### src/rtl/button_debounce_sync.sv
// Push-button front end: per-bit synchroniser, shared sample-tick
// prescaler, per-button stability counter, level and edge pulses.
module button_debounce_sync #(
  parameter int NUM_BTN      = 3,
  parameter int TICK_DIV     = 50000,
  parameter int STABLE_TICKS = 10,
  parameter int SYNC_STAGES  = 2
) (
  input  logic               clk,
  input  logic               rst,
  input  logic [NUM_BTN-1:0] btn_raw,
  output logic [NUM_BTN-1:0] btn_level,
  output logic [NUM_BTN-1:0] btn_press,
  output logic [NUM_BTN-1:0] btn_release,
  output logic               btn_any,
  output logic               tick
);

  localparam int DW = (TICK_DIV > 1) ? $clog2(TICK_DIV) : 1;
  localparam int CW = $clog2(STABLE_TICKS + 1);
  localparam logic [DW-1:0] DIV_LAST = DW'(TICK_DIV - 1);
  localparam logic [CW-1:0] CNT_LAST = CW'(STABLE_TICKS - 1);

  logic [NUM_BTN-1:0] sync_ff [SYNC_STAGES];
  logic [NUM_BTN-1:0] sync;
  logic [DW-1:0]      div_q;
  logic [DW-1:0]      div_nxt;
  logic [CW-1:0]      cnt_q [NUM_BTN];
  logic [CW-1:0]      cnt_d [NUM_BTN];
  logic [NUM_BTN-1:0] flip;
  logic [NUM_BTN-1:0] level_d;

  assign sync = sync_ff[SYNC_STAGES-1];

  // Plain flop chain bringing the raw pins into clk
  always_ff @(posedge clk or posedge rst) begin
    if (rst) begin
      for (int s = 0; s < SYNC_STAGES; s++)
        sync_ff[s] <= '0;
    end else begin
      sync_ff[0] <= btn_raw;
      for (int s = 1; s < SYNC_STAGES; s++)
        sync_ff[s] <= sync_ff[s-1];
    end
  end

  // Next prescaler value, wrapping at TICK_DIV-1
  always_comb begin
    div_nxt = div_q + DW'(1);
    if (div_q == DIV_LAST)
      div_nxt = '0;
  end

  // Prescaler register; tick is high while the counter sits at its last value
  always_ff @(posedge clk or posedge rst) begin
    if (rst) begin
      div_q <= '0;
      tick  <= 1'b0;
    end else begin
      div_q <= div_nxt;
      tick  <= (div_nxt == DIV_LAST);
    end
  end

  // Stability counting: agreement clears, disagreement counts ticks until a flip
  always_comb begin
    flip = '0;
    for (int i = 0; i < NUM_BTN; i++) begin
      cnt_d[i] = cnt_q[i];
      if (sync[i] == btn_level[i]) begin
        cnt_d[i] = '0;
      end else if (tick) begin
        if (cnt_q[i] == CNT_LAST) begin
          flip[i]  = 1'b1;
          cnt_d[i] = '0;
        end else begin
          cnt_d[i] = cnt_q[i] + CW'(1);
        end
      end
    end
    level_d = btn_level ^ flip;
  end

  // Counters, debounced level, edge pulses and the any-pressed flag
  always_ff @(posedge clk or posedge rst) begin
    if (rst) begin
      for (int i = 0; i < NUM_BTN; i++)
        cnt_q[i] <= '0;
      btn_level   <= '0;
      btn_press   <= '0;
      btn_release <= '0;
      btn_any     <= 1'b0;
    end else begin
      for (int i = 0; i < NUM_BTN; i++)
        cnt_q[i] <= cnt_d[i];
      btn_level   <= level_d;
      btn_press   <= flip & ~btn_level;
      btn_release <= flip & btn_level;
      btn_any     <= |level_d;
    end
  end

endmodule

### config.mk
export PLATFORM = ihp-sg13g2
export DESIGN_NAME = button_debounce_sync
export DESIGN_NICKNAME = d
export VERILOG_FILES = /design/src/rtl/button_debounce_sync.sv
export SDC_FILE = /design/constraint.sdc
export NUM_CORES = 1
export LEC_CHECK = 0
export ABC_AREA = 1
export BUFFER_PORTS_ARGS = -buffer_cell sg13g2_buf_2
export CAP_MARGIN = 30
export CORE_UTILIZATION = 24
export CTS_CLUSTER_DIAMETER = 120
export DETAILED_ROUTE_END_ITERATION = 10
export PLACE_DENSITY = 0.45
export SETUP_SLACK_MARGIN = 0.15
export SYNTH_ARGS = -nofsm -noshare
export SYNTH_HDL_FRONTEND = slang
export SYNTH_SLANG_ARGS = --single-unit
### constraint.sdc
create_clock -name clk -period 1.7 [get_ports clk]
set_input_delay 0.34 -clock clk [delete_from_list [all_inputs] [get_ports clk]]
set_output_delay 0.34 -clock clk [all_outputs]
set_load 0.03 [all_outputs]
Word level (Yosys, flattened, before mapping)
Index checks and enable logic that the tools add are counted.
{"block": "totals", "regBits": 45, "in_bits": 5, "output_inout_bits": 11, "wordCells": 50}
{"block": "classes", "add_sub_neg": 4, "eq_ne": 8, "n_mux": 19, "bitwise_logic": 4, "reduce_logical": 4}
{"operator": "$mux W4", "n": 9}
{"operator": "$eq A16 B16 Y1 const B", "n": 2}
{"operator": "$add A16 B1 Y16 const B", "n": 1}
{"operator": "$mux W16", "n": 1}
{"operator": "$add A4 B1 Y4 const B", "n": 3}
{"operator": "$eq A4 B4 Y1 const B", "n": 3}
{"operator": "$mux W1", "n": 9}
{"operator": "$and A3 B3 Y3", "n": 2}
{"operator": "$reduce_bool A2 Y1", "n": 3}
{"operator": "$eq A1 B1 Y1", "n": 3}
{"operator": "$not A3 Y3", "n": 1}
{"operator": "$reduce_or A3 Y1", "n": 1}
{"operator": "$xor A3 B3 Y3", "n": 1}

Logic depth before layout (Yosys ltp)
Gate-level depths: netlist of the first run.
{"block": "depth", "ltp_word": 6, "depth_mapped": 13, "ltp_nobuf": 13}

Least setup slack after synthesis of the first run
OpenSTA, ideal clock, no wires.
{"block": "synth_path", "path_type": "reg-to-reg", "startpoint": "register div_q[1]", "endpoint": "register div_q[15]", "setup_time_ns": 0.120, "arrival_ns": 1.245, "t_required_ns": 1.580, "slack_ns": 0.335, "path_stages_with_launch": 10, "path_buffers": 0, "period_less_slack_ns": 1.365, "path_cell_list": "dfrbpq_1 > nand2_2 > nor2_2 > nand3_1 > nor3_2 > nand3_1 > nor3_2 > nand3_1 > nor2b_1 > nor2_1"}
{"block": "synth_via", "elab_chain_len": 2, "word_cells_on_any_way": 3, "cone_classes": "1 x add/sub; 1 x eq/ne; 1 x mux"}
{"item": "from (decl)", "line": "26", "text": "logic [DW-1:0] div_q;"}
{"item": "from (signal assigned)", "line": "60", "text": "div_q <= div_nxt;"}
{"item": "$add A16 B1 Y16 or $eq A16 B16 Y1 (tied branches)", "line": "49, 50"}
{"item": "$mux W16 (*)", "line": "50", "text": "if (div_q == DIV_LAST)"}
{"item": "net div_nxt[15]", "line": "27", "text": "logic [DW-1:0] div_nxt;"}
Mark *: on every way through the listed nets, which the timed path passes. The rest lies on a longest branch.
A chain may end at the register's enable or synchronous reset.

Worst setup path in the final report of the first run
{"block": "layout_path", "startpoint": "register div_q[1]", "endpoint": "register tick"}
{"block": "layout_via", "elab_chain_len": 3, "word_cells_on_any_way": 4, "cone_classes": "1 x add/sub; 2 x eq/ne; 1 x mux"}
{"item": "$add A16 B1 Y16 or $eq A16 B16 Y1 (tied branches)", "line": "49, 50"}
{"item": "$mux W16 (*)", "line": "50"}
{"item": "$eq A16 B16 Y1 (*)", "line": "61", "text": "tick <= (div_nxt == DIV_LAST);"}
{"item": "to (signal assigned)", "line": "61"}
{"item": "to (decl)", "line": "16", "text": "output logic tick"}
Mark *: on every way between the ends. The rest lies on a longest branch, timed or not.

==> results of run 1 <==
## worst max-delay path: stages, from the launching register on
cell and delay (ps):
dfrbpq_1 230, nand2_2 90, nor2_2 100, nand3_1 160
nor3_2 140, nand3_1 120, nor3_2 190, nand2_2 90
nand2_1 50, nand3_1 90, nor2_1 60
## metrics by stage
step                util, %  total power [mW]  setup slack (ps)  hold WS [ps]  area [um^2]
finish                 27.9              1.89               273           191         3990
global route           27.9              1.95               153           156         3990
CTS                    27.6              1.91               219           179         3940
detailed placement     26.6              1.47               239           184         3800
global placement       26.6              1.47               297           185         3800
floorplan                 -              1.46               335           184         3580
## power by group
group	total [mW]	internal (mW)	switching (mW)
registers	1.42	1.42	0.00164
logic	0.0309	0.00944	0.0214
clock network	0.435	0.200	0.235
total	1.89	1.63	0.258
## cells in the final DEF, fill, tap and decap left out
| cell | synthesis | layout |
|---|---|---|
| buf_4 | 0 | 9 |
| o21ai_1 | 7 | 7 |
| a221oi_1 | 1 | 1 |
| and2_1 | 4 | 4 |
| nor2_1 | 29 | 29 |
| nand2b_1 | 4 | 4 |
| nand2_2 | 3 | 3 |
| inv_1 | 32 | 35 |
| nor2b_1 | 4 | 4 |
| nor2_2 | 1 | 1 |
| nand3b_1 | 1 | 1 |
| buf_1 | 1 | 14 |
| xnor2_1 | 8 | 8 |
| nor3_2 | 2 | 2 |
| nand2_1 | 24 | 24 |
| dfrbpq_1 | 45 | 45 |
| a21oi_1 | 11 | 11 |
| nand4_1 | 5 | 5 |
| buf_2 | 0 | 18 |
| nor4_1 | 1 | 1 |
| nand3_1 | 13 | 13 |
| nor3_1 | 9 | 9 |
| xor2_1 | 3 | 3 |
| and3_1 | 1 | 1 |
## state kept, by name, indices dropped and copies added, names as in the netlist, 3 cells and up
name	count
div_q	16
btn_press	3
sync_ff	3
sync	3
btn_level	3
cnt_q	12
btn_release	3
## final timing paths
path / from / slack (ps) / endpoint / cells after the start
worst min register to register: sync_ff[4] / 190 / sync[1] / 0
max in group asynchronous: rst / 840 / cnt_q[6] / 4
worst max register to register: div_q[1] / 270 / tick / 10
worst min-delay path: sync_ff[4] / 190 / sync[1] / 0
worst max-delay path: div_q[1] / 270 / tick / 10
min in group asynchronous: rst / 400 / btn_press[2] / 2
## area by class of cell
type                            count  area (um^2)
Clock inverter                      3         16.3
Clock buffer                        9          131
Multi-Input combinational cell    131         1200
Sequential cell                    45         2200
Inverter                           32          174
Fill cell                         975        10300
Timing Repair Buffer               32          265
## what timing repair did
item / 4_1_cts / 5_1_grt
setup buffers: 0 / 6
endpoints found under the setup margin: 0 / 3
hold buffers: 0 / 0
endpoints found under the hold margin: 0 / 0
## per-layer routing
layer / global-route usage, % / vias up / share of wire (%)
Metal5: 0 / - / 0
Metal4: 0 / 0 / 1.4
Metal3: 4.55 / 20 / 41
Metal2: 8.32 / 608 / 57
Metal1: - / 791 / -
## logic make-up after synthesis
family          after synthesis
simple gates                101
flops                        45
buf+inv                      33
compound gates               19
xor+xnor                     11
==> flow_summary_export.csv, run 1 <==
group,metric,value,unit
run_status,run_status,"completed",
layout,layout.nets,256,
layout,diodes,0,
die,ios,16,
die,taps,0,
routing,wl_metal2,2910,um
global_routing,grt_max_degree,9,
synthesis,synthesis.nets,214,
die,fp-row-count,31,
synthesis,syn_area,0.00358,mm^2
global_routing,antenna_found_initial,0,
die,design.core.area,0.0143,mm^2
run,maxCapViolCount,0,
cts,cts_resized,0,
worst_setup_path,arrival,1540,ps
routing,vias,1419,
global_routing,track_usage,3.11,%
timing,hold_viol,0,
placed_design,dp_hpwl,3790,um
hold_path,hold_class,"flop to flop",
die,dieWidth,157,um
die,start_util,25.1,%
synthesis,synth_comb_area_leader,"simple AND/OR/NAND/NOR gates",
synthesis,synth-compound-area-share,4.96,%
timing,drv_fanout,0,
worst_setup_path,cp.required,1810,ps
cts,htree_levels,3,
routing,viasPerCell,5.63,
timing,max_freq,701,MHz
timing,slew_violations,0,
cts,cts_tree,"done",
layout,final_layout_size_suffix_gt1_share,13.1,%
worst_setup_path,path_max_fanout,5,
timing,period_needed,1430,ps
timing,skew,4.74,ps
cts,clk_pin_slew,50,ps
synthesis,synthFlopType,"dfrbpq_1",
pwr,peakVddDrop,0.00963,V
timing,setup_violations,0,
synthesis,synth_area_leaders,"dfrbpq_1 62%, nor2_1 5.9%, inv_1 4.9%, nand2_1 4.9%, nand3_1 3.3%",
timing,tns,0,ps
routing,route.metal3.wl,2110,um
global_routing,grt_pass1_wl,8460,um
placed_design,io_buffers,15,
routing,detail_route.wl_per_cell,20.2,um
layout,syn_to_final_growth,11.3,%
synthesis,synthXorXnorAreaFrac,4.46,%
placed_design,place_inst,234,
die,dieArea,0.0247,mm^2
cts,numCtsBuffers,9,
synthesis,yosys_warnings,1,
timing,relSlewSlack,90.2,%
synthesis,synth-simple-area-share,24.0,%
cts,clock_latency,230,ps
synthesis,synth.most_common_cell,"dfrbpq_1",
timing,worst_pin_slew,245,ps
synthesis,netlist_top_cells_count,"45 x dfrbpq_1, 32 x inv_1, 29 x nor2_1, 24 x nand2_1, 13 x nand3_1",
cts,clockRootBuffer,"buf_4",
worst_setup_path,critical_path_class,"flop to flop",
routing,antenna_left,0,
die,die_h,157,um
synthesis,syn_avg_cell_area,17.1,um^2
layout,instances_no_fill,252,
timing,grt_setup_unrepaired,"no",
cts,cts_sinks,45,
synthesis,synthDominantCellAreaShare,61.5,%
routing,drt_wl_total,5080,um
synthesis,synthMuxAreaShare,0,%
pwr,p_leak,653,nW
routing,wl_metal4,71,um
synthesis,synthCells,209,
pwr,p_per_area,473,mW/mm^2
synthesis,yosysSeqAreaShare,61.5,%
worst_setup_path,critical_path.startpoint_type,"flop",
routing,drc,0,
routing,dr.pass1.iters,4,
timing,min_period_over_period,84.0,%
synthesis,yosys.area.top_type,"dfrbpq_1",
synthesis,yosys.cell_types.count,22,
global_routing,grt-ovfl-total,0,
synthesis,ys_ff_latch,45,
worst_setup_path,worstSetupEndpointType,"flop",
global_routing,grt_pass1_vias,1438,
placed_design,gp_congestion,0.436,
cts,clock_path_buffers,2,
routing,drt-initial-drc-count,71,
No activity file was read; power rests on OpenSTA's default activity.
==> inputs of run 2 (changes only) <==
- ABC_AREA: 1 -> 0
- clock period: 1.7 -> 1.5 ns (I/O delays scaled with it)
==> run 2 against run 1 <==
Against the previous run:
- clock power up 12%
- critical endpoint unchanged
- first-iteration DRC count decreased by 39%
- design area shrank 0.86%
- synthesized cell count is 10% lower
- setup slack better by 56 ps
- sequential power up 13%
- global-route usage decreased by 0.085 points
- routed wire length shrank 1.2%
- cell count down 12%
- synthesized area is 1.5% higher
- combinational power fell by 9.4%
==> flow_summary_export.csv, run 2 <==
group,metric,value,unit
synthesis,ys_ff_latch,45,
layout,reg_top3,"div_q (16), cnt_q (12)",
global_routing,grt_pass1_wl,8250,um
routing,dr.pass1.iters,4,
global_routing,grt_pass1_vias,1441,
worst_setup_path,worstSetupEndpointType,"flop",
worst_setup_path,path_max_fanout,7,
hold_path,hp-start,"btn_raw[0]",
routing,drt_wl_total,5020,um
routing,detail_route.wl_per_cell,22.6,um
die,dieArea,0.0250,mm^2
pwr,p_clk_share,22.9,%
placed_design,gp_congestion,0.443,
run,maxCapViolCount,0,
pwr,p_comb_share,1.3,%
timing,skew,4.42,ps
pwr,intPower,1.84,mW
layout,regMostFlops,"div_q",
synthesis,yosys.cell_types.count,28,
placed_design,placed_area,0.00381,mm^2
global_routing,grt_max_degree,9,
cts,cts_sinks,45,
routing,antenna_left,0,
worst_setup_path,critical_path.startpoint_type,"flop",
pwr,switchingPower,0.282,mW
synthesis,synth_area_leaders,"dfrbpq_1 61%, xnor2_1 4.8%, nor2_1 3.4%, nand4_1 3.0%, nand2_1 2.8%",
worst_setup_path,critical_path_class,"flop to flop",
pwr,power.total,2.13,mW
die,ios,16,
worst_setup_path,r2r_start,"div_q[1]",
global_routing,antenna_found_initial,0,
pwr,p_per_area,538,mW/mm^2
hold_path,min_to,"sync_ff[3]",
hold_path,hold_class,"primary input to flop",
timing,tns,0,ps
synthesis,synthCells,188,
run_status,run_status,"completed",
timing,setup_violations,0,
worst_setup_path,arrival,1250,ps
worst_setup_path,cp.required,1580,ps
cts,cts_resized,0,
timing,timing.final.ws_setup,329,ps
synthesis,synthFlopType,"dfrbpq_1",
timing,slew_violations,0,
cts,cts_tree,"done",
cts,htree_levels,3,
timing,min_period_over_period,78.1,%
timing,hold_viol,0,
timing,drv_fanout,0,
placed_design,dp_slack,349,ps
global_routing,grt-ovfl-total,0,
timing,hold_slack,154,ps
die,fp-row-count,32,
pwr,seq_power_share,75.8,%
cts,clk_pin_slew,50,ps
synthesis,yosysSeqAreaShare,60.6,%
placed_design,place_inst,210,
cts,clock_path_buffers,2,
layout,syn_to_final_growth,8.73,%
cts,hold_buffers,0,
die,dieWidth,158,um
pwr,peakVddDrop,0.00414,V
layout,largest_reg_flops,16,
cts,cts_setup_buffers,0,
synthesis,yosys.area.top_type,"dfrbpq_1",
cts,clock_latency,230,ps
die,die_h,158,um
layout,final_layout_size_suffix_gt1_share,14.4,%
pwr,swShare,13.3,%
layout,fill_cells,1010,
die,start_util,24.6,%
routing,vias,1351,
timing,max_freq,854,MHz
cts,clockRootBuffer,"buf_4",
synthesis,synthDominantCellAreaShare,60.6,%
layout,diodes,0,
die,design.core.area,0.0148,mm^2
placed_design,io_buffers,15,
synthesis,syn_avg_cell_area,19.3,um^2
routing,drt-initial-drc-count,43,
cts,numCtsBuffers,9,
synthesis,synthesis.nets,193,
timing,period_needed,1170,ps
routing,drc,0,
layout,layout.nets,226,
layout,layout_commonest_cell,"dfrbpq_1",
global_routing,track_usage,3.03,%
layout,final_util,26.7,%
layout,layout_common_cells,"45 x dfrbpq_1, 19 x buf_2, 17 x nor2_1",
die,taps,0,
synthesis,syn_area,0.00364,mm^2
synthesis,synth.most_common_cell,"dfrbpq_1",
timing,relSlewSlack,87.2,%
synthesis,yosys_warnings,1,
routing,viasPerCell,6.09,
hold_path,min_path_cells,1,
layout,instances_no_fill,222,
pwr,p_leak,689,nW
timing,grt_setup_unrepaired,"no",
worst_setup_path,ff2ff_path_depth,5,
layout,design_area,0.00395,mm^2
synthesis,netlist_top_cells_count,"45 x dfrbpq_1, 17 x nor2_1, 14 x nand2_1, 12 x xnor2_1, 11 x inv_1",
worst_setup_path,r2r_slack,330,ps
worst_setup_path,r2r-end,"tick",
timing,worst_pin_slew,322,ps
placed_design,dp_hpwl,3720,um
-- run 2: cell count changes after synthesis, sizes merged, moves of 3 or more --
cell   change
nand4      +5
nand3      -4
mux2       +3
nor2b      +4
and2       +3
xnor2      +4
inv       -21
nor2      -13
nor3       -4
nand2     -12
xor2       +3
-- run 2: logic make-up (layout without fill, tap and decap cells) --
| kind of cell | Yosys count | in the layout | share of synthesized area [%] |
|---|---|---|---|
| simple gates | 88 | 88 | 22.4 |
| flops | 45 | 45 | 60.6 |
| compound gates | 21 | 21 | 5.59 |
| xor+xnor | 18 | 18 | 7.19 |
| buf+inv | 13 | 47 | 2.69 |
| mux | 3 | 3 | 1.50 |
-- run 2: worst max-delay path: stages (launching register included) --
cell and delay (ps):
dfrbpq_1 240, nand4_1 120, buf_1 160, nor4_2 250, nand2b_2 90, a221oi_1 160
-- run 2: how the worst max path moves through the flow --
stage	slack, ps	endpoint	startpoint	depth (start not counted)
floorplan	210	btn_any	rst	1
global placement	320	tick	div_q[1]	5
detailed placement	350	tick	div_q[1]	5
CTS	330	tick	div_q[1]	5
global route	210	tick	div_q[1]	5
finish	330	tick	div_q[1]	5
-- run 2: power groups by stage --
stage / Sequential (mW) / Combinational, mW / Clock, mW
3_5_place_dp: 1.63 / 0.0289 / 0
4_1_cts: 1.61 / 0.0290 / 0.512
3_3_place_gp: 1.63 / 0.0292 / 0
6_report: 1.61 / 0.0280 / 0.486
2_1_floorplan: 1.63 / 0.0157 / 0
5_1_grt: 1.61 / 0.0316 / 0.562
-- run 2: cell type report --
| class | instances | area, um^2 | share of cell area, % |
|---|---|---|---|
| multi-input cells | 130 | 1330 | 33.7 |
| clock buffers | 9 | 131 | 3.30 |
| flip-flops and latches | 45 | 2200 | 55.8 |
| clock inverters | 3 | 16.3 | 0.413 |
| repair buffers | 24 | 209 | 5.28 |
| inverters | 11 | 59.9 | 1.51 |
-- run 2: layer usage --
layer | track usage [%] | vias up | wire (um)
Metal5 | 0 | - | 0
Metal4 | 0 | 0 | 15
Metal3 | 5.25 | 8 | 2310
Metal2 | 7.06 | 599 | 2700
Metal1 | - | 744 | -
==> inputs of run 3 (changes only) <==
- clock period: 1.5 -> 1.08 ns (I/O delays scaled with it)
==> run 3 against run 2 <==
Against the previous run:
- design area grew 13%
- clock skew is 2.5 ps higher
- critical path type unchanged
- highest routed layer unchanged
- fmax rose by 18%
- register-to-register slack lost 240 ps
- largest cell class unchanged
- first-iteration DRC count down 21%
==> flow_summary_export.csv, run 3 (synthesized netlist as in run 2, its figures left out) <==
group,metric,value,unit
run_status,run_status,"completed",
timing,setup_violations,0,
layout,final_layout_size_suffix_gt1_share,29.4,%
timing,skew,6.94,ps
layout,fill_cells,1010,
timing,tns,0,ps
layout,largest_reg_flops,16,
layout,diodes,0,
global_routing,grt-ovfl-total,0,
worst_setup_path,worstSetupEndpointType,"flop",
timing,slew_violations,0,
routing,dr.pass1.iters,4,
routing,detail_route.wl_per_cell,21.4,um
routing,dr.max_layer_used,"Metal4",
worst_setup_path,max_stage_delay,230,ps
cts,cts_sinks,45,
layout,regMostFlops,"div_q",
cts,hold_buffers,0,
routing,drt_wl_total,5670,um
pwr,p_leak,659,nW
cts,htree_levels,3,
routing,route.metal3.wl,2530,um
run,maxCapViolCount,0,
global_routing,antenna_found_initial,0,
die,die_h,158,um
worst_setup_path,arrival,1070,ps
timing,drv_fanout,0,
placed_design,dp_hpwl,3950,um
cts,clock_latency,230,ps
die,dieArea,0.0250,mm^2
worst_setup_path,r2r_slack,90,ps
timing,max_freq,1010,MHz
worst_setup_path,path_delay_family,"simple AND/OR/NAND/NOR gates",
worst_setup_path,r2r-end,"tick",
routing,vias,1473,
die,dieWidth,158,um
pwr,p_per_area,672,mW/mm^2
layout,final_util,30.3,%
timing,relSlewSlack,90.8,%
timing,hold_viol,0,
cts,clk_pin_slew,50,ps
hold_path,hold_class,"primary input to flop",
worst_setup_path,cp_slowest_cell,"nor4_2",
worst_setup_path,cp.required,1160,ps
die,fp-row-count,32,
global_routing,grt_max_degree,9,
placed_design,gp_congestion,0.443,
worst_setup_path,worstPathCellList,"buf_8 -> nand4_1 -> nor4_2 -> nand2b_2 -> a221oi_1",
cts,cts_tree,"done",
die,ios,16,
placed_design,io_buffers,15,
timing,min_period_over_period,91.5,%
timing,hold_slack,65.4,ps
timing,grt_setup_unrepaired,"yes",
die,start_util,24.6,%
hold_path,hp-start,"btn_raw[2]",
layout,layout.nets,265,
pwr,power.total,3.01,mW
timing,period_needed,988,ps
global_routing,grt_pass1_vias,1544,
worst_setup_path,r2r_start,"div_q[4]",
layout,design_area,0.00448,mm^2
routing,drc,0,
cts,numCtsBuffers,9,
global_routing,track_usage,3.38,%
worst_setup_path,crit_buf_inv,1,
layout,syn_to_final_growth,23.3,%
worst_setup_path,ff2ff_path_depth,5,
hold_path,min_path_cells,1,
worst_setup_path,critical_path_class,"flop to flop",
die,taps,0,
die,design.core.area,0.0148,mm^2
routing,drt-initial-drc-count,34,
routing,wl_metal2,3140,um
cts,clock_path_buffers,2,
routing,viasPerCell,5.56,
worst_setup_path,path_max_fanout,4,
cts,clockRootBuffer,"buf_4",
layout,reg_top3,"div_q (16), cnt_q (12)",
placed_design,placed_area,0.00395,mm^2
hold_path,min_to,"sync_ff[5]",
routing,antenna_left,0,
routing,wl_metal4,6,um
pwr,peakVddDrop,0.00706,V
worst_setup_path,critical_path.startpoint_type,"flop",
global_routing,grt_pass1_wl,9250,um
timing,worst_pin_slew,231,ps
layout,layout_commonest_cell,"buf_1",
layout,layout_common_cells,"34 x buf_1, 31 x dfrbpq_1, 28 x buf_2",
[run 3: what timing repair did]
action	CTS	global route
resized for setup	18	20
endpoints found under the setup margin	10	13
cloned	0	0
setup buffers	20	5
pin swaps	9	16
[run 3: how the worst max path moves through the flow]
stage,from,end,slack (ps),depth (start not counted)
after detailed placement,div_q[6],div_q[9],60,5
after global routing,div_q[4],tick,10,5
after CTS,div_q[2],tick,100,5
final,div_q[4],tick,90,5
after global placement,div_q[5],div_q[6],30,6
after floorplan,tick,btn_any,130,5
[run 3: per-layer routing]
metal	global-route usage [%]	vias up
Metal5	0	-
Metal4	0	0
Metal2	8.25	641
Metal1	-	828
Metal3	5.56	4
[run 3: cell type report]
class                           count  area [um^2]  share of cell area, %
Sequential cell                    45         2230                   49.8
Multi-Input combinational cell    130         1420                   31.8
Timing Repair Buffer               63          590                   13.2
Clock buffer                       13          160                   3.56
Inverter                           11         61.7                   1.38
Clock inverter                      3         16.3                  0.364
[run 3: report_power, final]
part	internal, mW	switching (mW)	total [mW]
Sequential	2.24	0.00374	2.24
Clock	0.356	0.374	0.731
Combinational	0.0116	0.0288	0.0404
[run 3: through the flow]
step / setup WS, ps / instances
global route: 12.8 / 265
floorplan: 126 / 188
detailed placement: 58.0 / 224
finish: 91.7 / 265
CTS: 103 / 260
global placement: 31.1 / 224
